This design was run with modified .lib files in place of the original ASAP7 PDK's. Gate delays, capacitances and power were changed (see the excerpt below), so these are not the results of the original ASAP7. The PDK's .lef, .gds and wire RC files are unchanged.

`src/rtl/transfer_address_unit_pkg.sv`:
```
// Shared types and constants for the transfer address unit and its IC serializer.
package transfer_address_unit_pkg;

    localparam int unsigned DefaultAw = 8;

    typedef enum logic [1:0] {
        StIdle,
        StUpdate,
        StShift
    } tau_state_e;

    // Bit counter must hold AW+1 (address bits plus syllable bit).
    function automatic int unsigned cnt_width(input int unsigned aw);
        return $clog2(aw + 2);
    endfunction

endpackage

```
`src/rtl/transfer_address_unit_ic_serializer.sv`:
```
// Parallel-load shifter that sends {syllable, address} LSB first, one bit per cycle.
module transfer_address_unit_ic_serializer
    import transfer_address_unit_pkg::*;
#(
    parameter int unsigned AW = DefaultAw
) (
    input  logic        clk_i,
    input  logic        rst_i,
    input  logic        start_i,
    input  logic        load_i,
    input  logic [AW:0] data_i,
    output logic        ser_out_o,
    output logic        ser_vld_o,
    output logic        busy_o,
    output logic        done_o
);

    localparam int unsigned CntW = cnt_width(AW);

    logic [AW:0]     sh_q;
    logic [CntW-1:0] cnt_q;
    logic            ser_out_q;
    logic            vld_q;
    logic            busy_q;

    always_ff @(posedge clk_i) begin
        if (rst_i) begin
            sh_q      <= '0;
            cnt_q     <= '0;
            ser_out_q <= 1'b0;
            vld_q     <= 1'b0;
            busy_q    <= 1'b0;
        end else begin
            if (start_i) begin
                busy_q <= 1'b1;
            end
            if (load_i) begin
                // Bit 0 goes out immediately; cnt_q counts the bits still to come.
                ser_out_q <= data_i[0];
                sh_q      <= data_i >> 1;
                cnt_q     <= CntW'(AW);
                vld_q     <= 1'b1;
            end else if (vld_q) begin
                if (cnt_q == '0) begin
                    ser_out_q <= 1'b0;
                    vld_q     <= 1'b0;
                    busy_q    <= 1'b0;
                end else begin
                    ser_out_q <= sh_q[0];
                    sh_q      <= sh_q >> 1;
                    cnt_q     <= cnt_q - CntW'(1);
                end
            end
        end
    end

    assign ser_out_o = ser_out_q;
    assign ser_vld_o = vld_q;
    assign busy_o    = busy_q;
    assign done_o    = vld_q && (cnt_q == '0);

endmodule

```
`src/rtl/transfer_address_unit.sv`:
```
// Instruction counter update on instruction boundaries, transfer-register clear pulse and
// serial IC output. Optional return-point capture (SAVED_IC) enabled by macro HOP_SAVE_EN.
module transfer_address_unit
    import transfer_address_unit_pkg::*;
#(
    parameter int unsigned AW     = DefaultAw,
    parameter bit          SYL_EN = 1'b1
) (
    input  logic          clk_i,
    input  logic          rst_i,
    input  logic          tr1_i,
    input  logic          instr_end_i,
    input  logic [AW-1:0] tgt_addr_i,
    input  logic          tgt_syl_i,
    output logic          cltr_o,
    output logic [AW:0]   ic_o,
`ifdef HOP_SAVE_EN
    output logic [AW:0]   saved_ic_o,
`endif
    output logic          ser_out_o,
    output logic          ser_vld_o,
    output logic          busy_o,
    output logic          seq_err_o
);

    tau_state_e  state_q;
    logic [AW:0] ic_q, ic_d;
    logic        cltr_q;
    logic        seq_err_q;
    logic        accept;
    logic        take;
    logic        ser_done;

    assign accept = (state_q == StIdle) && instr_end_i;
    assign take   = accept && tr1_i;

    always_comb begin
        ic_d = ic_q;
        if (take) begin
            ic_d = {(SYL_EN ? tgt_syl_i : 1'b0), tgt_addr_i};
        end else if (accept) begin
            // Sequential step wraps silently inside the address field.
            ic_d = {ic_q[AW], ic_q[AW-1:0] + AW'(1)};
        end
    end

    always_ff @(posedge clk_i) begin
        if (rst_i) begin
            state_q   <= StIdle;
            ic_q      <= '0;
            cltr_q    <= 1'b0;
            seq_err_q <= 1'b0;
        end else begin
            ic_q   <= ic_d;
            cltr_q <= take;
            if (instr_end_i && (state_q != StIdle)) begin
                seq_err_q <= 1'b1;
            end
            unique case (state_q)
                StIdle:   if (instr_end_i) state_q <= StUpdate;
                StUpdate: state_q <= StShift;
                StShift:  if (ser_done) state_q <= StIdle;
                default:  state_q <= StIdle;
            endcase
        end
    end

`ifdef HOP_SAVE_EN
    logic [AW:0] saved_ic_q;

    always_ff @(posedge clk_i) begin
        if (rst_i) begin
            saved_ic_q <= '0;
        end else if (take) begin
            saved_ic_q <= ic_q;
        end
    end

    assign saved_ic_o = saved_ic_q;
`endif

    transfer_address_unit_ic_serializer #(
        .AW(AW)
    ) u_ser (
        .clk_i     (clk_i),
        .rst_i     (rst_i),
        .start_i   (accept),
        .load_i    (state_q == StUpdate),
        .data_i    (ic_q),
        .ser_out_o (ser_out_o),
        .ser_vld_o (ser_vld_o),
        .busy_o    (busy_o),
        .done_o    (ser_done)
    );

    assign cltr_o    = cltr_q;
    assign ic_o      = ic_q;
    assign seq_err_o = seq_err_q;

endmodule
```
`config.mk`:
```
export PLATFORM = asap7
export DESIGN_NAME = transfer_address_unit
export DESIGN_NICKNAME = d
export VERILOG_FILES = /design/src/rtl/transfer_address_unit_pkg.sv /design/src/rtl/transfer_address_unit_ic_serializer.sv /design/src/rtl/transfer_address_unit.sv
export SDC_FILE = /design/constraint.sdc
export NUM_CORES = 1
export LEC_CHECK = 0
export BC_NLDM_LIB_FILES = /design/modified/asap7sc7p5t_AO_RVT_FF_nldm_211120.lib /design/modified/asap7sc7p5t_INVBUF_RVT_FF_nldm_220122.lib /design/modified/asap7sc7p5t_OA_RVT_FF_nldm_211120.lib /design/modified/asap7sc7p5t_SIMPLE_RVT_FF_nldm_211120.lib /design/modified/asap7sc7p5t_SEQ_RVT_FF_nldm_220123.lib
export CORE_UTILIZATION = 30
export CORNER = BC
export DETAILED_ROUTE_END_ITERATION = 8
export DONT_BUFFER_PORTS = 1
export GPL_ROUTABILITY_DRIVEN = 1
export PLACE_DENSITY = 0.51
export SYNTH_ARGS = -nofsm -noshare
export SYNTH_HDL_FRONTEND = slang
export SYNTH_SLANG_ARGS = --single-unit
```
`constraint.sdc`:
```
# times in ps, capacitances in fF
create_clock -name clk_i -period 170 [get_ports clk_i]
set_input_delay 8.5 -clock clk_i [delete_from_list [all_inputs] [get_ports clk_i]]
set_output_delay 8.5 -clock clk_i [all_outputs]
set_load 2 [all_outputs]
```
`asap7_excerpts/config.mk`:
```
# Some lines of asap7/config.mk
# A value set with ?= is a default, which the design's own settings replace.
export DONT_USE_CELLS          = *x1p*_ASAP7* *xp*_ASAP7*
export DONT_USE_CELLS          += SDF* ICG*
export PLACE_DENSITY ?= 0.60
export MIN_ROUTING_LAYER       ?= M2
export MIN_CLK_ROUTING_LAYER   ?= M4
export MAX_ROUTING_LAYER       ?= M7
```
`asap7_excerpts/tech.lef`:
```
# Some lines of asap7/lef/asap7_tech_1x_201209.lef
LAYER M1
  TYPE ROUTING ;
  DIRECTION VERTICAL ;
  PITCH 0.036 ;
  WIDTH 0.018 ;
END M1
LAYER M2
  TYPE ROUTING ;
  DIRECTION HORIZONTAL ;
  WIDTH 0.018 ;
  PITCH 0.045 0.036 ;
END M2
LAYER M3
  TYPE ROUTING ;
  DIRECTION VERTICAL ;
  PITCH 0.036 ;
  WIDTH 0.018 ;
END M3
LAYER M4
  TYPE ROUTING ;
  DIRECTION HORIZONTAL ;
  PITCH 0.048 ;
  WIDTH 0.024 ;
END M4
LAYER M5
  TYPE ROUTING ;
  DIRECTION VERTICAL ;
  PITCH 0.048 ;
  WIDTH 0.024 ;
END M5
LAYER M6
  TYPE ROUTING ;
  DIRECTION HORIZONTAL ;
  PITCH 0.064 ;
  WIDTH 0.032 ;
END M6
LAYER M7
  TYPE ROUTING ;
  DIRECTION VERTICAL ;
  PITCH 0.064 ;
  WIDTH 0.032 ;
  TYPE ROUTING ;
  DIRECTION VERTICAL ;
END M7
# Some lines of asap7/lef/asap7sc7p5t_28_R_1x_220121a.lef
SITE asap7sc7p5t
  CLASS CORE ;
  SIZE 0.054 BY 0.270 ;
END asap7sc7p5t
```
`asap7_excerpts/setRC.tcl`:
```
# Some lines of asap7/setRC.tcl
# kohm/um and fF/um, for estimates until the routed wires are extracted.
set_layer_rc -layer M2 -resistance 4.62311E-02 -capacitance 1.84542E-01
set_layer_rc -layer M3 -resistance 3.63251E-02 -capacitance 1.53955E-01
set_layer_rc -layer M4 -resistance 2.03083E-02 -capacitance 1.89434E-01
set_layer_rc -layer M5 -resistance 1.93005E-02 -capacitance 1.71593E-01
set_layer_rc -layer M6 -resistance 1.18619E-02 -capacitance 1.76146E-01
set_layer_rc -layer M7 -resistance 1.25311E-02 -capacitance 1.47030E-01
set_wire_rc -signal -resistance 3.23151E-02 -capacitance 1.73323E-01
set_wire_rc -clock -resistance 5.13971E-02 -capacitance 1.44549E-01
```
`asap7_excerpts/modified/cells.lib`:
```
/* modified .lib (not the original values) */
/* An excerpt, not the whole library; the values are the modified ones that the flow read. Cells:
   for some kinds of gate, the type with the most instances after synthesis of the first run. It
   also covers part of the worst setup path after layout of the first run. Some of that path's arcs
   have their delay table, with only the index points near the path's slews and loads. Where several
   tables fit an arc's edges, the slowest sets its delay; tables that set no delay on this path are
   left out. Further tables are examples, with their first few index points only. Units and nominal
   conditions, the same in each file, are given once. Everything else is left out. */
/* /design/modified/asap7sc7p5t_AO_RVT_FF_nldm_211120.lib (modified) */
library (asap7sc7p5t_AO_RVT_FF_nldm_211120) {
  delay_model : table_lookup;
  capacitive_load_unit (1,ff);
  leakage_power_unit : "1pW";
  time_unit : "1ps";
  voltage_unit : "1V";
  nom_voltage : 0.77;
  lu_table_template (delay_template_7x7_x1) {
    variable_1 : input_net_transition;
    variable_2 : total_output_net_capacitance;
  }
  cell (AO21x1_ASAP7_75t_R) {
    area : 0.08748;
    leakage_power () {
      value : 103.339;
    }
    pin (Y) {
      direction : output;
      function : "(A1 * A2) + (B)";
    }
    pin (A1) {
      direction : input;
      capacitance : 0.520807;
      rise_capacitance : 0.520807;
      fall_capacitance : 0.513741;
    }
    pin (A2) {
      direction : input;
      capacitance : 0.532705;
      rise_capacitance : 0.532705;
      fall_capacitance : 0.532561;
    }
    pin (B) {
      direction : input;
      capacitance : 0.532949;
      rise_capacitance : 0.526527;
      fall_capacitance : 0.532949;
    }
  }
  cell (AO32x1_ASAP7_75t_R) {
    area : 0.11664;
    pin (Y) {
      direction : output;
      function : "(A1 * A2 * A3) + (B1 * B2)";
      timing () {
        related_pin : "A3";
        timing_sense : positive_unate;
        timing_type : combinational;
        when : "(A1 * A2 * !B1 * !B2)";
        cell_rise (delay_template_7x7_x1) {
          index_1 ("5, 10");
          index_2 ("0.72, 1.44, 2.88");
          values ( \
            "17.1115, 19.6371, 23.9981", \
            "17.8374, 20.3667, 24.7343" \
          );
        }
      }
    }
    pin (A1) {
      direction : input;
      capacitance : 0.466984;
      rise_capacitance : 0.462868;
      fall_capacitance : 0.466984;
    }
    pin (A2) {
      direction : input;
      capacitance : 0.394579;
      rise_capacitance : 0.394579;
      fall_capacitance : 0.391766;
    }
    pin (A3) {
      direction : input;
      capacitance : 0.434656;
      rise_capacitance : 0.434656;
      fall_capacitance : 0.431619;
    }
    pin (B1) {
      direction : input;
      capacitance : 0.408164;
      rise_capacitance : 0.407534;
      fall_capacitance : 0.408164;
    }
    pin (B2) {
      direction : input;
      capacitance : 0.372195;
      rise_capacitance : 0.372195;
      fall_capacitance : 0.367882;
    }
  }
}
/* /design/modified/asap7sc7p5t_INVBUF_RVT_FF_nldm_220122.lib (modified) */
library (asap7sc7p5t_INVBUF_RVT_FF_nldm_211120) {
  lu_table_template (delay_template_7x7_x1) {
    variable_1 : input_net_transition;
    variable_2 : total_output_net_capacitance;
  }
  cell (BUFx2_ASAP7_75t_R) {
    area : 0.0729;
    leakage_power () {
      value : 186.134;
    }
    pin (Y) {
      direction : output;
      function : "A";
      timing () {
        related_pin : "A";
        timing_sense : positive_unate;
        timing_type : combinational;
        cell_rise (delay_template_7x7_x1) {
          index_1 ("5, 10, 20");
          index_2 ("1.44, 2.88");
          values ( \
            "7.82813, 9.23894", \
            "8.76875, 10.176", \
            "10.4357, 11.8341" \
          );
        }
      }
    }
    pin (A) {
      direction : input;
      capacitance : 0.611665;
      rise_capacitance : 0.611665;
      fall_capacitance : 0.611308;
    }
  }
  cell (INVx1_ASAP7_75t_R) {
    area : 0.04374;
    leakage_power () {
      value : 39.4656;
    }
    pin (Y) {
      direction : output;
      function : "!A";
      timing () {
        related_pin : "A";
        timing_sense : negative_unate;
        timing_type : combinational;
        cell_rise (delay_template_7x7_x1) {
          index_1 ("5, 10, 20");
          index_2 ("0.72, 1.44, 2.88");
          values ( \
            "3.86104, 5.32916, 8.20395", \
            "4.9598, 6.57931, 9.44115", \
            "6.51475, 8.66595, 12.0557" \
          );
        }
      }
    }
    pin (A) {
      direction : input;
      capacitance : 0.560647;
      rise_capacitance : 0.560616;
      fall_capacitance : 0.560647;
    }
  }
}
/* /design/modified/asap7sc7p5t_OA_RVT_FF_nldm_211120.lib (modified) */
library (asap7sc7p5t_OA_RVT_FF_nldm_211120) {
  lu_table_template (delay_template_7x7_x1) {
    variable_1 : input_net_transition;
    variable_2 : total_output_net_capacitance;
  }
  cell (OA21x2_ASAP7_75t_R) {
    area : 0.10206;
    leakage_power () {
      value : 134.968;
    }
    pin (Y) {
      direction : output;
      function : "(A1 * B) + (A2 * B)";
      timing () {
        related_pin : "A2";
        timing_sense : positive_unate;
        timing_type : combinational;
        cell_rise (delay_template_7x7_x1) {
          index_1 ("10, 20");
          index_2 ("1.44, 2.88");
          values ( \
            "8.96, 10.3311", \
            "10.4322, 11.7996" \
          );
        }
      }
    }
    pin (A1) {
      direction : input;
      capacitance : 0.544154;
      rise_capacitance : 0.536906;
      fall_capacitance : 0.544154;
    }
    pin (A2) {
      direction : input;
      capacitance : 0.570671;
      rise_capacitance : 0.570671;
      fall_capacitance : 0.57061;
    }
    pin (B) {
      direction : input;
      capacitance : 0.559962;
      rise_capacitance : 0.559962;
      fall_capacitance : 0.553742;
    }
  }
}
/* /design/modified/asap7sc7p5t_SIMPLE_RVT_FF_nldm_211120.lib (modified) */
library (asap7sc7p5t_SIMPLE_RVT_FF_nldm_250407) {
  lu_table_template (delay_template_7x7) {
    variable_1 : input_net_transition;
    variable_2 : total_output_net_capacitance;
  }
  power_lut_template (power_template_7x7) {
    variable_1 : input_transition_time;
    variable_2 : total_output_net_capacitance;
  }
  cell (AND2x2_ASAP7_75t_R) {
    area : 0.08748;
    cell_leakage_power : 126.118;
    leakage_power () {
      value : 126.118;
    }
    pin (Y) {
      direction : output;
      function : "(A * B)";
    }
    pin (A) {
      direction : input;
      capacitance : 0.424145;
      rise_capacitance : 0.424145;
      fall_capacitance : 0.415677;
    }
    pin (B) {
      direction : input;
      capacitance : 0.432758;
      rise_capacitance : 0.432104;
      fall_capacitance : 0.432758;
    }
  }
  cell (AND3x1_ASAP7_75t_R) {
    area : 0.08748;
    pin (Y) {
      direction : output;
      function : "(A * B * C)";
      timing () {
        related_pin : "A";
        timing_sense : positive_unate;
        timing_type : combinational;
        cell_rise (delay_template_7x7) {
          index_1 ("20, 40");
          index_2 ("5.76, 11.52");
          values ( \
            "28.9758, 41.6555", \
            "32.0602, 44.7929" \
          );
        }
      }
      timing () {
        related_pin : "C";
        timing_sense : positive_unate;
        timing_type : combinational;
        cell_rise (delay_template_7x7) {
          index_1 ("40, 80, 160");
          index_2 ("0.72, 1.44");
          values ( \
            "17.2057, 19.4316", \
            "19.4257, 21.7098", \
            "22.425, 24.8708" \
          );
        }
      }
    }
    pin (A) {
      direction : input;
      capacitance : 0.489991;
      rise_capacitance : 0.489316;
      fall_capacitance : 0.489991;
    }
    pin (B) {
      direction : input;
      capacitance : 0.459335;
      rise_capacitance : 0.459335;
      fall_capacitance : 0.450957;
    }
    pin (C) {
      direction : input;
      capacitance : 0.484063;
      rise_capacitance : 0.484063;
      fall_capacitance : 0.475108;
    }
  }
  cell (NAND3x1_ASAP7_75t_R) {
    area : 0.16038;
    cell_leakage_power : 152.828;
    leakage_power () {
      value : 152.828;
    }
    pin (Y) {
      direction : output;
      function : "(!A) + (!B) + (!C)";
      timing () {
        related_pin : "A";
        timing_sense : negative_unate;
        timing_type : combinational;
        cell_rise (delay_template_7x7) {
          index_1 ("5, 10");
          index_2 ("0.72, 1.44");
          values ( \
            "4.91943, 6.40785", \
            "6.023, 7.47567" \
          );
        }
      }
      internal_power () {
        related_pin : "C";
        rise_power (power_template_7x7) {
          index_1 ("5, 10, 20");
          index_2 ("0.72, 1.44, 2.88");
          values ( \
            "1.08176, 1.08384, 1.08504", \
            "1.06457, 1.06651, 1.07124", \
            "1.05206, 1.05393, 1.0575" \
          );
        }
      }
    }
    pin (A) {
      direction : input;
      capacitance : 1.39227;
      rise_capacitance : 1.38794;
      fall_capacitance : 1.39227;
    }
    pin (B) {
      direction : input;
      capacitance : 1.35432;
      rise_capacitance : 1.35432;
      fall_capacitance : 1.31034;
    }
    pin (C) {
      direction : input;
      capacitance : 1.30674;
      rise_capacitance : 1.30674;
      fall_capacitance : 1.25804;
    }
  }
  cell (NOR2x1_ASAP7_75t_R) {
    area : 0.08748;
    cell_leakage_power : 72.4792;
    leakage_power () {
      value : 72.4792;
    }
    pin (Y) {
      direction : output;
      function : "(!A * !B)";
      timing () {
        related_pin : "A";
        timing_sense : negative_unate;
        timing_type : combinational;
        cell_rise (delay_template_7x7) {
          index_1 ("5, 10, 20");
          index_2 ("0.72, 1.44, 2.88");
          values ( \
            "4.32459, 5.52863, 7.88357", \
            "5.10138, 6.34385, 8.71057", \
            "6.10214, 7.5835, 10.2133" \
          );
        }
      }
    }
    pin (A) {
      direction : input;
      capacitance : 0.795291;
      rise_capacitance : 0.768508;
      fall_capacitance : 0.795291;
    }
    pin (B) {
      direction : input;
      capacitance : 0.806059;
      rise_capacitance : 0.806059;
      fall_capacitance : 0.804628;
    }
  }
  cell (OR4x1_ASAP7_75t_R) {
    area : 0.10206;
    cell_leakage_power : 140.678;
    leakage_power () {
      value : 140.678;
    }
    pin (Y) {
      direction : output;
      function : "(A) + (B) + (C) + (D)";
      timing () {
        related_pin : "A";
        timing_sense : positive_unate;
        timing_type : combinational;
        cell_rise (delay_template_7x7) {
          index_1 ("5, 10, 20");
          index_2 ("0.72, 1.44");
          values ( \
            "6.44422, 7.77478", \
            "7.36499, 8.69715", \
            "8.63424, 9.99296" \
          );
        }
      }
      internal_power () {
        related_pin : "D";
        rise_power (power_template_7x7) {
          index_1 ("5, 10");
          index_2 ("0.72, 1.44, 2.88");
          values ( \
            "0.315411, 0.325681, 0.335057", \
            "0.312679, 0.323118, 0.33175" \
          );
        }
      }
    }
    pin (A) {
      direction : input;
      capacitance : 0.545252;
      rise_capacitance : 0.545252;
      fall_capacitance : 0.543965;
    }
    pin (B) {
      direction : input;
      capacitance : 0.509325;
      rise_capacitance : 0.49978;
      fall_capacitance : 0.509325;
    }
    pin (C) {
      direction : input;
      capacitance : 0.508237;
      rise_capacitance : 0.497723;
      fall_capacitance : 0.508237;
    }
    pin (D) {
      direction : input;
      capacitance : 0.523268;
      rise_capacitance : 0.511836;
      fall_capacitance : 0.523268;
    }
  }
  cell (XOR2x2_ASAP7_75t_R) {
    area : 0.16038;
    cell_leakage_power : 365.91;
    leakage_power () {
      value : 365.91;
    }
    pin (Y) {
      direction : output;
      function : "(A * !B) + (!A * B)";
      timing () {
        related_pin : "A";
        timing_sense : non_unate;
        timing_type : combinational;
        cell_rise (delay_template_7x7) {
          index_1 ("5, 10, 20");
          index_2 ("1.44, 2.88, 5.76");
          values ( \
            "15.9602, 17.7464, 20.7871", \
            "16.974, 18.7631, 21.8032", \
            "18.7372, 20.5278, 23.5698" \
          );
        }
      }
    }
    pin (A) {
      direction : input;
      capacitance : 0.926118;
      rise_capacitance : 0.854409;
      fall_capacitance : 0.926118;
    }
    pin (B) {
      direction : input;
      capacitance : 1.00602;
      rise_capacitance : 1.00602;
      fall_capacitance : 0.999936;
    }
  }
}
/* /design/modified/asap7sc7p5t_SEQ_RVT_FF_nldm_220123.lib (modified) */
library (asap7sc7p5t_SEQ_RVT_FF_nldm_220123) {
  lu_table_template (delay_template_7x7) {
    variable_1 : input_net_transition;
    variable_2 : total_output_net_capacitance;
  }
  power_lut_template (passive_power_template_7x1) {
    variable_1 : input_transition_time;
  }
  cell (DFFHQNx1_ASAP7_75t_R) {
    area : 0.2916;
    leakage_power () {
      value : 183.852;
    }
    pin (QN) {
      direction : output;
      function : "IQN";
      timing () {
        related_pin : "CLK";
        timing_sense : non_unate;
        timing_type : rising_edge;
        cell_rise (delay_template_7x7) {
          index_1 ("10, 20, 40");
          index_2 ("1.44, 2.88, 5.76");
          values ( \
            "36.3021, 41.4279, 50.0167", \
            "38.7515, 43.8705, 52.4415", \
            "42.2407, 47.3579, 55.9278" \
          );
        }
      }
    }
    pin (CLK) {
      direction : input;
      capacitance : 0.485469;
      rise_capacitance : 0.481228;
      fall_capacitance : 0.485469;
      internal_power () {
        when : "(!D * !QN)";
        fall_power (passive_power_template_7x1) {
          index_1 ("5, 10, 20");
          values ( \
            "0.715339, 0.709565, 0.704426" \
          );
        }
      }
    }
    pin (D) {
      direction : input;
      capacitance : 0.577855;
      rise_capacitance : 0.577855;
      fall_capacitance : 0.575908;
    }
    ff (IQN,IQNN) {
      clocked_on : "CLK";
      next_state : "!D";
    }
  }
}
```
# results with the modified .lib
# Use of the excerpt's cells after synthesis of the first run
[synth_cells_by_type]
columns = ["cell_type", "count", "area_um2"]
rows = [
  ["DFFHQNx1", 28, 8.165],
  ["INVx1", 19, 0.831],
  ["OR4x1", 16, 1.633],
  ["AO21x1", 12, 1.050],
  ["NAND3x1", 8, 1.283],
  ["OA21x2", 8, 0.816],
  ["BUFx2", 7, 0.510],
  ["AND2x2", 6, 0.525],
  ["NOR2x1", 6, 0.525],
  ["AO32x1", 5, 0.583],
  ["AND3x1", 5, 0.437],
  ["XOR2x2", 1, 0.160],
  ["other types (17)", 48, 5.118],
  ["total", 169, 21.637],
]

# Worst setup path after layout of the first run, arc by arc
# With extracted wires. A load is pins plus wire; the timer also models wire resistance, so a delay can differ from the table's value at that load.
[layout_launch]
path_type = "reg-to-reg"
launch_clock_arrival_ps = 21.7
[layout_arcs]
columns = ["cell_type", "pins", "edges", "input_wire_delay_ps", "input_slew_ps", "output_load_fF", "arc_delay_ps", "t_out_ps"]
rows = [
  ["DFFHQNx1", "CLK->QN", "rise->rise", 0.0, 19.1, 5.41, 50.9, 72.5],
  ["AND3x1", "A->Y", "rise->rise", 0.5, 38.9, 8.75, 37.7, 110.8],
  ["AND3x1", "C->Y", "rise->rise", 1.7, 48.9, 0.54, 17.1, 129.7],
  ["AO32x1", "A3->Y", "rise->rise", 0.0, 7.1, 0.69, 17.3, 147.0],
  ["OA21x2", "A2->Y", "rise->rise", 0.1, 10.4, 0.63, 8.2, 155.3],
]
[layout_capture]
arrival_time_ps = 155.4
required_ps = 186.7
path_slack_ps = 31.3

# results with the modified .lib
==> results.rst, run 1 <==
.. list-table::
   :header-rows: 1

   * - Metric
     - Value
   * - Async set or reset register ratio after synthesis
     - 0
   * - Total standard cell area after synthesis
     - 21.6 µm²
   * - Starting density of the core
     - 0.307
   * - Cell type with the largest total area after synthesis
     - DFFHQNx1_ASAP7_75t_R
   * - Achievable frequency
     - 7210 MHz
   * - Leading cell type by number of instances after synthesis
     - DFFHQNx1_ASAP7_75t_R
   * - Number of input and output port buffers inserted
     - 0
   * - Critical register-to-register path startpoint
     - state_q[1]
   * - Count of buffers added by post-CTS timing repair for setup
     - 0
   * - Netlist cell types
     - 29
   * - Detailed Route Iter0 Violations
     - 48
   * - Post-detailed-placement half-perimeter wirelength
     - 307 µm
   * - ANT cells
     - 0
   * - Clock-pin slew of the registers on the worst-case setup and hold paths
     - 20 ps
   * - Max-slew headroom at the worst pin
     - 0.847
   * - Total via count after detailed routing
     - 1566
   * - Sum of negative setup slack
     - 0 ps
   * - Layout net count
     - 196
   * - Aggregate global routing overflow
     - 0
   * - Worst min path class
     - in -> reg
   * - Number of H-tree levels
     - 1
   * - Kind of launch point of the worst setup path
     - flop
   * - CP Launch Point
     - state_q[1]
   * - Clock skew
     - 2.99 ps
   * - Pin count of the biggest net entering global routing
     - 31
   * - Max-cap check violation count
     - 0
   * - Inserted Clock Buffers
     - 3
   * - Post-synth top flop
     - DFFHQNx1_ASAP7_75t_R
   * - Hold bufs inserted after CTS
     - 19
   * - Final Cycle Share
     - 0.816
   * - Count of fill cells added during filler insertion
     - 338
   * - Endpoint kind of the worst setup timing path
     - flop
   * - Worst endpoint data arrival time
     - 155 ps
   * - All-Layer GR Usage
     - 0.0484
   * - Setup violation total in the final timing report
     - 0
   * - Post-Synthesis Net Count
     - 182
   * - TritonCTS clock tree
     - built
   * - Critical path start-end classification
     - reg -> reg
   * - Gpl congestion
     - 0.519
   * - Area fraction of the dominant cell type after synthesis
     - 0.377
   * - Cells after synthesis
     - 169
   * - Area of the placeable core
     - 70.5 µm²
   * - Row count
     - 31
   * - Count of unresolved DRC violations after routing
     - 0
   * - CTS sink count
     - 28
   * - Total of warnings raised by yosys
     - 1
   * - Via density
     - 6.44
   * - Total Wirelength
     - 429 µm
   * - Outcome
     - finished, final reports clean
   * - Top Ports
     - 27
   * - Critical path fanouts, max
     - 11
   * - Post-place instance area
     - 22.5 µm²
   * - Clk buf depth
     - 2
   * - Post-placement setup slack
     - 28.7 ps
   * - Peak VDD IR
     - 0.00367 V
   * - Final worst-path setup slack
     - 31.3 ps
   * - Area of all sequential standard cells
     - 8.16 µm²
   * - CP Data Required Time
     - 187 ps
   * - Final Hold Violating Endpoints
     - 0
   * - Clock latency of the later-clocked register in the worst-skew pair
     - 23 ps
   * - Ranking of synthesized cells by instance count
     - DFFHQNx1_ASAP7_75t_R, INVx1_ASAP7_75t_R, OR4x1_ASAP7_75t_R, AO21x1_ASAP7_75t_R, OR3x1_ASAP7_75t_R
   * - Mean routed wirelength per cell
     - 1.77 µm
   * - Post_cts resized
     - 0
   * - Residual antenna-violating net count after detailed routing
     - 0
   * - Average instance area after synthesis
     - 0.128 µm²
   * - Main area contributors after synthesis
     - DFFHQNx1_ASAP7_75t_R, OR4x1_ASAP7_75t_R, NAND3x1_ASAP7_75t_R
   * - RSZ-0062 raised after global routing
     - no
   * - Vias in the first global route
     - 1505
   * - Leakage dissipation
     - 19.8 nW
   * - Start point of the worst min-delay path
     - tr1_i
   * - Floorplan die height
     - 10.5 µm
   * - First-pass GRT wire length
     - 693 µm
   * - Post-route cell area
     - 24.1 µm²
   * - Min Tclk post-route
     - 139 ps
   * - Number of detailed-route iterations in the first pass
     - 4
   * - Fin. max-slew vios
     - 0
   * - Post-layout total power
     - 442 µW
   * - Area added between synthesis and finish
     - 11.6%
   * - Area of the multi-input gates
     - 11.5 µm²
   * - Clock root buffer
     - BUFx2_ASAP7_75t_R
   * - Overall die area
     - 110 µm²
   * - Measured slew at the worst slew-check pin
     - 49.0 ps
   * - Chip width
     - 10.5 µm
   * - Yosys reg bits
     - 28
   * - Power density over cell area
     - 18300 nW/µm²
   * - Post-synthesis sequential area ratio
     - 0.377
   * - Share of cells above drive strength 1
     - 0.265
==> final cells by class <==
| type | instances | share of cell area |
|---|---|---|
| clock buffer | 3 | 0.00906 |
| inverter | 21 | 0.0393 |
| multi-input combinational | 109 | 0.478 |
| sequential | 28 | 0.338 |
| tap | 62 | 0.0749 |
| timing repair buffer | 20 | 0.0604 |
==> metrics by stage <==
stage / hold WS [ps] / std cells / utilization
3_5_place_dp: 6.87 / 220 / 0.319
2_1_floorplan: 7.23 / 169 / -
3_3_place_gp: 6.72 / 220 / 0.319
6_report: 1.39 / 243 / 0.342
5_1_grt: 0.325 / 243 / 0.342
4_1_cts: 0.100 / 242 / 0.341
==> critical path, cell delays in order, from the launching register on <==
cell	delay, ps
DFFHQNx1_ASAP7_75t_R	51
AND3x1_ASAP7_75t_R	38
AND3x1_ASAP7_75t_R	17
AO32x1_ASAP7_75t_R	17
OA21x2_ASAP7_75t_R	8
==> routing by layer <==
metal / vias up / global-route usage / share of wire / wire length, µm
M2: 847 / 0.0965 / 0.38 / 163
M6: 0 / 0 / 0 / 0
M4: 16 / 0.0231 / 0.091 / 39
M7: - / 0 / 0 / 0
M1: 626 / - / - / -
M5: 0 / 0.0111 / 0.019 / 8
M3: 77 / 0.103 / 0.51 / 218
==> where the power goes <==
group	internal, mW	switching [mW]	leakage (nW)
clock network	0.0182	0.0709	0.279
logic	0.0369	0.0438	13.9
registers	0.259	0.0132	5.59
==> logic make-up after synthesis <==
group,count (synthesis),share of synthesized area
XOR/XNOR,1,0.00741
buffers and inverters,32,0.0889
flip-flops,28,0.377
AND/OR/NAND/NOR,68,0.326
AO/OA/AOI/OAI,40,0.200
==> cell usage in the layout (no fill, tap or decap), types with 6 or more instances in the layout <==
master / synthesis / layout
BUFx2_ASAP7_75t_R: 7 / 23
OA21x2_ASAP7_75t_R: 8 / 8
NAND3x1_ASAP7_75t_R: 8 / 8
OR4x1_ASAP7_75t_R: 16 / 16
NOR2x1_ASAP7_75t_R: 6 / 6
NAND2x1_ASAP7_75t_R: 7 / 7
AND2x2_ASAP7_75t_R: 6 / 6
AOI21x1_ASAP7_75t_R: 6 / 6
OR3x1_ASAP7_75t_R: 10 / 10
AO21x1_ASAP7_75t_R: 12 / 12
DFFHQNx1_ASAP7_75t_R: 28 / 28
INVx1_ASAP7_75t_R: 19 / 19
==> registers in the layout, summed over array words and instances (netlist names) <==
| name | count |
|---|---|
| u_ser.cnt_q | 4 |
| cltr_o | 1 |
| state_q | 2 |
| seq_err_o | 1 |
| u_ser.busy_o | 1 |
| u_ser.ser_out_o | 1 |
| u_ser.sh_q | 8 |
| u_ser.ser_vld_o | 1 |
| ic_o | 9 |
==> path summary, 6_finish.rpt <==
| path | end | slack [ps] | cells after the start |
|---|---|---|---|
| setup / recovery | ic_o[7] | 31 | 4 |
| hold / removal | cltr_o | 1 | 3 |
| setup reg to reg | ic_o[7] | 31 | 4 |
| hold reg to reg | u_ser.busy_o | 33 | 1 |
No activity file was read; power rests on OpenSTA's default activity.
==> run 2: changes to the inputs <==
--- a/config.mk
+++ b/config.mk
@@ -11,7 +11,7 @@
 export DETAILED_ROUTE_END_ITERATION = 8
 export DONT_BUFFER_PORTS = 1
 export GPL_ROUTABILITY_DRIVEN = 1
-export PLACE_DENSITY = 0.51
+export PLACE_DENSITY = 0.53
 export SYNTH_ARGS = -nofsm -noshare
 export SYNTH_HDL_FRONTEND = slang
 export SYNTH_SLANG_ARGS = --single-unit
==> constraint.sdc (replaced) <==
# times in ps, capacitances in fF
create_clock -name clk_i -period 120 [get_ports clk_i]
set_input_delay 6 -clock clk_i [delete_from_list [all_inputs] [get_ports clk_i]]
set_output_delay 6 -clock clk_i [all_outputs]
set_load 2 [all_outputs]
# results with the modified .lib
==> run 2 against run 1 <==
Effect of this change: global-route usage increased by 0.098 points; sequential share of layout area fell by 2.4 points; worst hold slack worse by 0.86 ps; clock skew shrank 1.1 ps; final cell count up 9.1%; register-to-register slack got worse by 26 ps; setup slack lost 26 ps; final area up 8.3%; sequential power rose by 39%; first-iteration DRC count decreased by 46%; largest cell class unchanged; utilization rose by 2.8 points; total power increased by 53%.
==> results.rst, run 2 (synthesis gave the netlist of run 1 again) <==
.. list-table::
   :header-rows: 1

   * - Metric
     - Value
   * - Outcome
     - finished, final reports clean
   * - Max-slew headroom at the worst pin
     - 0.854 (+0.00726)
   * - Layout net count
     - 217 (+11%)
   * - Mean routed wirelength per cell
     - 1.61 µm (-8.9%)
   * - Post-detailed-placement half-perimeter wirelength
     - 319 µm (+3.9%)
   * - Clock latency of the later-clocked register in the worst-skew pair
     - 23 ps (about the same)
   * - Commonest non-fill, non-tap cell in the layout
     - BUFx2_ASAP7_75t_R
   * - Worst min path class
     - in -> reg
   * - Share of cells above drive strength 1
     - 0.365 (+0.0993)
   * - First-pass GRT wire length
     - 711 µm (+2.6%)
   * - Final Hold Violating Endpoints
     - 0 (unchanged)
   * - Area of the multi-input gates
     - 11.5 µm² (unchanged)
   * - Post-place instance area
     - 23.9 µm² (+6.5%)
   * - Number of input and output port buffers inserted
     - 0 (unchanged)
   * - Commonest non-fill, non-tap cells in the layout
     - BUFx2_ASAP7_75t_R, DFFHQNx1_ASAP7_75t_R, INVx1_ASAP7_75t_R, OR4x1_ASAP7_75t_R, BUFx3_ASAP7_75t_R
   * - Vias in the first global route
     - 1627 (+8.1%)
   * - Worst stage delay on the critical path
     - 40 ps (-11 ps)
   * - Post-placement setup slack
     - 2.55 ps (-26.1 ps)
   * - Residual antenna-violating net count after detailed routing
     - 0 (unchanged)
   * - All-Layer GR Usage
     - 0.0493 (+0.000978)
   * - Post-layout total power
     - 676 µW (+53%)
   * - Overall die area
     - 110 µm² (unchanged)
   * - Kind of launch point of the worst setup path
     - flop
   * - Setup violation total in the final timing report
     - 0 (unchanged)
   * - Non-filler instance count after layout
     - 265 (+9.1%)
   * - Post-route cell area
     - 26.1 µm² (+8.3%)
   * - Clock skew
     - 1.85 ps (-1.14 ps)
   * - Row count
     - 31 (unchanged)
   * - Area of all sequential standard cells
     - 8.21 µm² (+0.54%)
   * - Count of unresolved DRC violations after routing
     - 0 (unchanged)
   * - Leakage dissipation
     - 24.6 nW (+24%)
   * - Routed wire length on M4
     - 38 µm (-2.6%)
   * - Critical path start-end classification
     - reg -> reg
   * - Critical path fanouts, max
     - 4 (-7)
   * - Placed instance count
     - 236 (+7.3%)
   * - Detailed Route Iter0 Violations
     - 26 (-46%)
   * - Count of buffers added by post-CTS timing repair for setup
     - 0 (unchanged)
   * - Peak VDD IR
     - 0.00493 V (+34%)
   * - Area of the placeable core
     - 70.5 µm² (unchanged)
   * - ANT cells
     - 0 (unchanged)
   * - Gpl congestion
     - 0.536 (+3.2%)
   * - Worst endpoint data arrival time
     - 129 ps (-26 ps)
   * - Max-cap check violation count
     - 0 (unchanged)
   * - Floorplan die height
     - 10.5 µm (unchanged)
   * - CP Data Required Time
     - 134 ps (-52 ps)
   * - Number of flip-flops under the largest register name
     - 9 (unchanged)
   * - Final worst-path setup slack
     - 5.33 ps (-26.0 ps)
   * - RSZ-0062 raised after global routing
     - no
   * - Aggregate global routing overflow
     - 0 (unchanged)
   * - Area added between synthesis and finish
     - 20.8%
   * - CP max-delay cell
     - DFFHQNx1_ASAP7_75t_R
   * - Endpoint kind of the worst setup timing path
     - flop
   * - Clock-pin slew of the registers on the worst-case setup and hold paths
     - 21 ps (about the same)
   * - Via density
     - 6.08 (-5.7%)
   * - Final Cycle Share
     - 0.956 (+0.140)
   * - Number of detailed-route iterations in the first pass
     - 4 (unchanged)
   * - Starting density of the core
     - 0.307 (unchanged)
   * - TritonCTS clock tree
     - built
   * - Top Ports
     - 27 (unchanged)
   * - CTS sink count
     - 28 (unchanged)
   * - Clk buf depth
     - 2 (unchanged)
   * - Critical-path cell list
     - BUFx3, INVx1, OR4x1, AO21x1, BUFx2, AOI21x1
   * - Clock root buffer
     - BUFx2_ASAP7_75t_R
   * - DRT M2 WL
     - 156 µm (-4.3%)
   * - Pin count of the biggest net entering global routing
     - 31 (unchanged)
   * - Total via count after detailed routing
     - 1610 (+2.8%)
   * - Count of fill cells added during filler insertion
     - 336 (-0.59%)
   * - Util after Layout
     - 0.371 (+0.0283)
   * - Achievable frequency
     - 8720 MHz (+21%)
   * - Total Wirelength
     - 426 µm (-0.70%)
   * - M3 WL post-DR
     - 218 µm (unchanged)
   * - Number of H-tree levels
     - 1 (unchanged)
   * - Measured slew at the worst slew-check pin
     - 46.6 ps (-2.32 ps)
   * - Power density over cell area
     - 25900 nW/µm² (+41%)
   * - Min Tclk post-route
     - 115 ps (-24.0 ps)
   * - Inserted Clock Buffers
     - 3 (unchanged)
   * - Fin. max-slew vios
     - 0 (unchanged)
   * - Chip width
     - 10.5 µm (unchanged)
==> run 2: cell types whose count changed in the layout (fill, tap and decap cells not counted) <==
cell	change
BUFx3_ASAP7_75t_R	+16
DFFHQNx1_ASAP7_75t_R	-3
BUFx8_ASAP7_75t_R	+1
INVx1_ASAP7_75t_R	-1
DFFHQNx2_ASAP7_75t_R	+3
BUFx2_ASAP7_75t_R	+5
INVx2_ASAP7_75t_R	+1
==> run 2: cell type report <==
class / count / area share
clock buffer: 4 / 0.0151
sequential: 28 / 0.314
timing repair buffer: 41 / 0.123
inverter: 21 / 0.0368
tap: 62 / 0.0692
multi-input combinational: 109 / 0.442
==> run 2: worst paths after layout <==
path | from | depth (start not counted) | end | slack [ps]
worst min register to register | u_ser.sh_q[6] | 2 | u_ser.sh_q[6] | 33
worst min-delay path | instr_end_i | 2 | state_q[0] | 0.5
worst max-delay path | ic_o[2] | 6 | ic_o[2] | 5
worst max register to register | ic_o[2] | 6 | ic_o[2] | 5
==> run 2: critical path, delay by kind of cell (launching register included) <==
| family | cells | cell delay (ps) |
|---|---|---|
| flops | 1 | 40 |
| buf+inv | 3 | 27 |
| compound gates | 2 | 21 |
| simple gates | 1 | 17 |
==> run 2: metrics by stage <==
| stage | hold WS (ps) | setup TNS, ps |
|---|---|---|
| floorplan | 4.73 | -20.1 |
| global placement | 4.73 | 0 |
| detailed placement | 4.50 | 0 |
| CTS | 0.321 | 0 |
| global route | 0.383 | 0 |
| finish | 0.526 | 0 |
==> run 2: where the power goes <==
part           leakage (nW)  internal, mW  total, mW  switching [mW]
clock network         0.605        0.0532      0.156           0.103
logic                  18.3        0.0659      0.140          0.0741
registers              5.74         0.368      0.379          0.0117
==> run 2: routing by layer <==
layer,up-vias,track usage,part of all wire
M1,669,-,-
M2,853,0.0973,0.37
M3,70,0.107,0.51
M4,18,0.0206,0.089
M5,0,0.0138,0.033
M6,0,0,0
M7,-,0,0
==> run 2: what timing repair did <==
action | 4_1_cts | 5_1_grt
gates resized for setup | 0 | 0
hold buffers | 24 | 1
endpoints found under the hold margin | 26 | 1
==> run 3: changes to the inputs <==
--- a/config.mk
+++ b/config.mk
@@ -11,6 +11,7 @@
 export DETAILED_ROUTE_END_ITERATION = 8
 export DONT_BUFFER_PORTS = 1
 export GPL_ROUTABILITY_DRIVEN = 1
+export MAX_ROUTING_LAYER = M5
 export PLACE_DENSITY = 0.53
 export SYNTH_ARGS = -nofsm -noshare
 export SYNTH_HDL_FRONTEND = slang
# results with the modified .lib
==> run 3 against run 2 <==
Effect of this change: critical endpoint unchanged; setup slack lost 1.3 ps; utilization shrank 0.19 points; critical path depth is the same; die area is the same; final area shrank 0.50%; fmax shrank 1.1%; non-clock buffer count is the same; largest power group unchanged; combinational power is essentially flat; register-to-register slack is essentially flat.
==> results.rst, run 3 (synthesis gave the netlist of run 1 again) <==
.. list-table::
   :header-rows: 1

   * - Metric
     - Value
   * - Outcome
     - finished, final reports clean
   * - Endpoint kind of the worst setup timing path
     - flop
   * - Area of the placeable core
     - 70.5 µm² (unchanged)
   * - Area added between synthesis and finish
     - 20.2%
   * - Share of cells above drive strength 1
     - 0.360 (-0.00493)
   * - Worst endpoint data arrival time
     - 130 ps (about the same)
   * - Placed instance count
     - 236 (unchanged)
   * - Hold slack
     - 0.520 ps (-0.00641 ps)
   * - Clock root buffer
     - BUFx2_ASAP7_75t_R
   * - CP Data Required Time
     - 134 ps (about the same)
   * - Power density over cell area
     - 24900 nW/µm² (-3.6%)
   * - Kind of launch point of the worst setup path
     - flop
   * - Inserted Clock Buffers
     - 3 (unchanged)
   * - Gpl congestion
     - 0.562 (+4.8%)
   * - Starting density of the core
     - 0.307 (unchanged)
   * - Count of buffers added by post-CTS timing repair for setup
     - 0 (unchanged)
   * - Residual antenna-violating net count after detailed routing
     - 0 (unchanged)
   * - Post-layout total power
     - 648 µW (-4.1%)
   * - Clk buf depth
     - 2 (unchanged)
   * - Post-place instance area
     - 23.9 µm² (unchanged)
   * - Commonest non-fill, non-tap cell in the layout
     - BUFx2_ASAP7_75t_R
   * - Post-route cell area
     - 26.0 µm² (-0.50%)
   * - First-pass GRT wire length
     - 712 µm (+0.14%)
   * - Count of cell instances traversed by the critical path
     - 6 (unchanged)
   * - Clock-pin slew of the registers on the worst-case setup and hold paths
     - 20 ps (about the same)
   * - CP max-delay cell
     - DFFHQNx1_ASAP7_75t_R
   * - Worst hold path stage count
     - 3 (+1)
   * - Non-filler instance count after layout
     - 265 (unchanged)
   * - Max-slew headroom at the worst pin
     - 0.850 (-0.00417)
   * - Clock skew
     - 2.64 ps (+0.789 ps)
   * - Detailed Route Iter0 Violations
     - 29 (+12%)
   * - Leakage dissipation
     - 24.3 nW (-1.2%)
   * - Mean routed wirelength per cell
     - 1.63 µm (+1.2%)
   * - Setup violation total in the final timing report
     - 0 (unchanged)
   * - Fin. max-slew vios
     - 0 (unchanged)
   * - Worst path buffer plus inverter count
     - 3 (unchanged)
   * - ANT cells
     - 0 (unchanged)
   * - Top Ports
     - 27 (unchanged)
   * - Pin count of the biggest net entering global routing
     - 31 (unchanged)
   * - Critical-path cell list
     - BUFx3, INVx1, OR4x1, AO21x1, BUFx2, AOI21x1
   * - Cells on worst reg2reg path
     - 6 (unchanged)
   * - Peak VDD IR
     - 0.00502 V (+1.8%)
   * - TritonCTS clock tree
     - built
   * - Total Wirelength
     - 431 µm (+1.2%)
   * - Count of unresolved DRC violations after routing
     - 0 (unchanged)
   * - Row count
     - 31 (unchanged)
   * - CTS sink count
     - 28 (unchanged)
   * - Util after Layout
     - 0.369 (-0.00186)
   * - Post-detailed-placement half-perimeter wirelength
     - 323 µm (+1.3%)
   * - Number of flip-flops under the largest register name
     - 9 (unchanged)
   * - Floorplan die height
     - 10.5 µm (unchanged)
   * - RSZ-0062 raised after global routing
     - no
   * - Chip width
     - 10.5 µm (unchanged)
   * - Measured slew at the worst slew-check pin
     - 48.0 ps (+1.34 ps)
   * - Overall die area
     - 110 µm² (unchanged)
   * - All-Layer GR Usage
     - 0.0641 (+0.0148)
   * - Min Tclk post-route
     - 116 ps (+1.30 ps)
   * - Clock latency of the later-clocked register in the worst-skew pair
     - 23 ps (about the same)
   * - Final Cycle Share
     - 0.966 (+0.0108)
   * - Critical path fanouts, max
     - 4 (unchanged)
   * - Critical path start-end classification
     - reg -> reg
   * - Worst stage delay on the critical path
     - 41 ps (about the same)
   * - Number of H-tree levels
     - 1 (unchanged)
   * - Aggregate global routing overflow
     - 0 (unchanged)
   * - Number of input and output port buffers inserted
     - 0 (unchanged)
   * - Vias in the first global route
     - 1648 (+1.3%)
   * - Via density
     - 6.08 (+0.12%)
   * - Worst min path class
     - in -> reg
   * - Layout net count
     - 217 (unchanged)
   * - Final Hold Violating Endpoints
     - 0 (unchanged)
   * - Number of detailed-route iterations in the first pass
     - 3 (-1)
   * - Max-cap check violation count
     - 0 (unchanged)
   * - Commonest non-fill, non-tap cells in the layout
     - BUFx2_ASAP7_75t_R, DFFHQNx1_ASAP7_75t_R, INVx1_ASAP7_75t_R, OR4x1_ASAP7_75t_R, BUFx3_ASAP7_75t_R
   * - Total via count after detailed routing
     - 1612 (+0.12%)
   * - Dominant delay contributor by cell family on the critical path
     - flip-flops
   * - Achievable frequency
     - 8620 MHz (-1.1%)
## run 3: changes by cell type in the layout (fill, tap and decap cells not counted)
cell	before	now
BUFx8_ASAP7_75t_R	1	0
INVx1_ASAP7_75t_R	18	19
## run 3: worst paths after layout
check	startpoint	end	slack, ps
setup / recovery	ic_o[2]	ic_o[2]	4
hold reg to reg	u_ser.sh_q[6]	u_ser.sh_q[6]	33
hold / removal	tr1_i	cltr_o	0.5
setup reg to reg	ic_o[2]	ic_o[2]	4
## run 3: metal layers
metal | global-route usage | wire [µm]
M7 | - | 0
M6 | - | 0
M5 | 0.0115 | 12
M4 | 0.0173 | 30
M3 | 0.112 | 224
M2 | 0.0957 | 163
## run 3: repair_timing
action	4_1_cts	5_1_grt
endpoints found under the hold margin	26	2
hold buffers	23	2
setup endpoints to repair	0	0
resized for setup	0	0
## run 3: final cells by class
cell class                      count  area (µm²)
Multi-Input combinational cell    109        11.5
Clock buffer                        3       0.219
Inverter                           21       0.962
Timing Repair Buffer               41        3.22
Sequential cell                    28        8.21
Clock inverter                      1      0.0437
Tap cell                           62        1.81
Fill cell                         344        44.5
## run 3: through the flow
step                      worst slack, ps  TNS (ps)
after floorplan                     -6.52     -20.1
after global placement               4.72         0
after detailed placement             3.01         0
after CTS                            5.37         0
after global routing                 1.01         0
final                                4.03         0
## run 3: tightest hold or removal path: stages
cell and delay [ps]:
BUFx2_ASAP7_75t_R 11, AND3x1_ASAP7_75t_R 10, BUFx2_ASAP7_75t_R 7
## run 3: report_power, final
part	internal (mW)	switching, mW
clock network	0.0274	0.101
registers	0.368	0.0119
logic	0.0659	0.0744
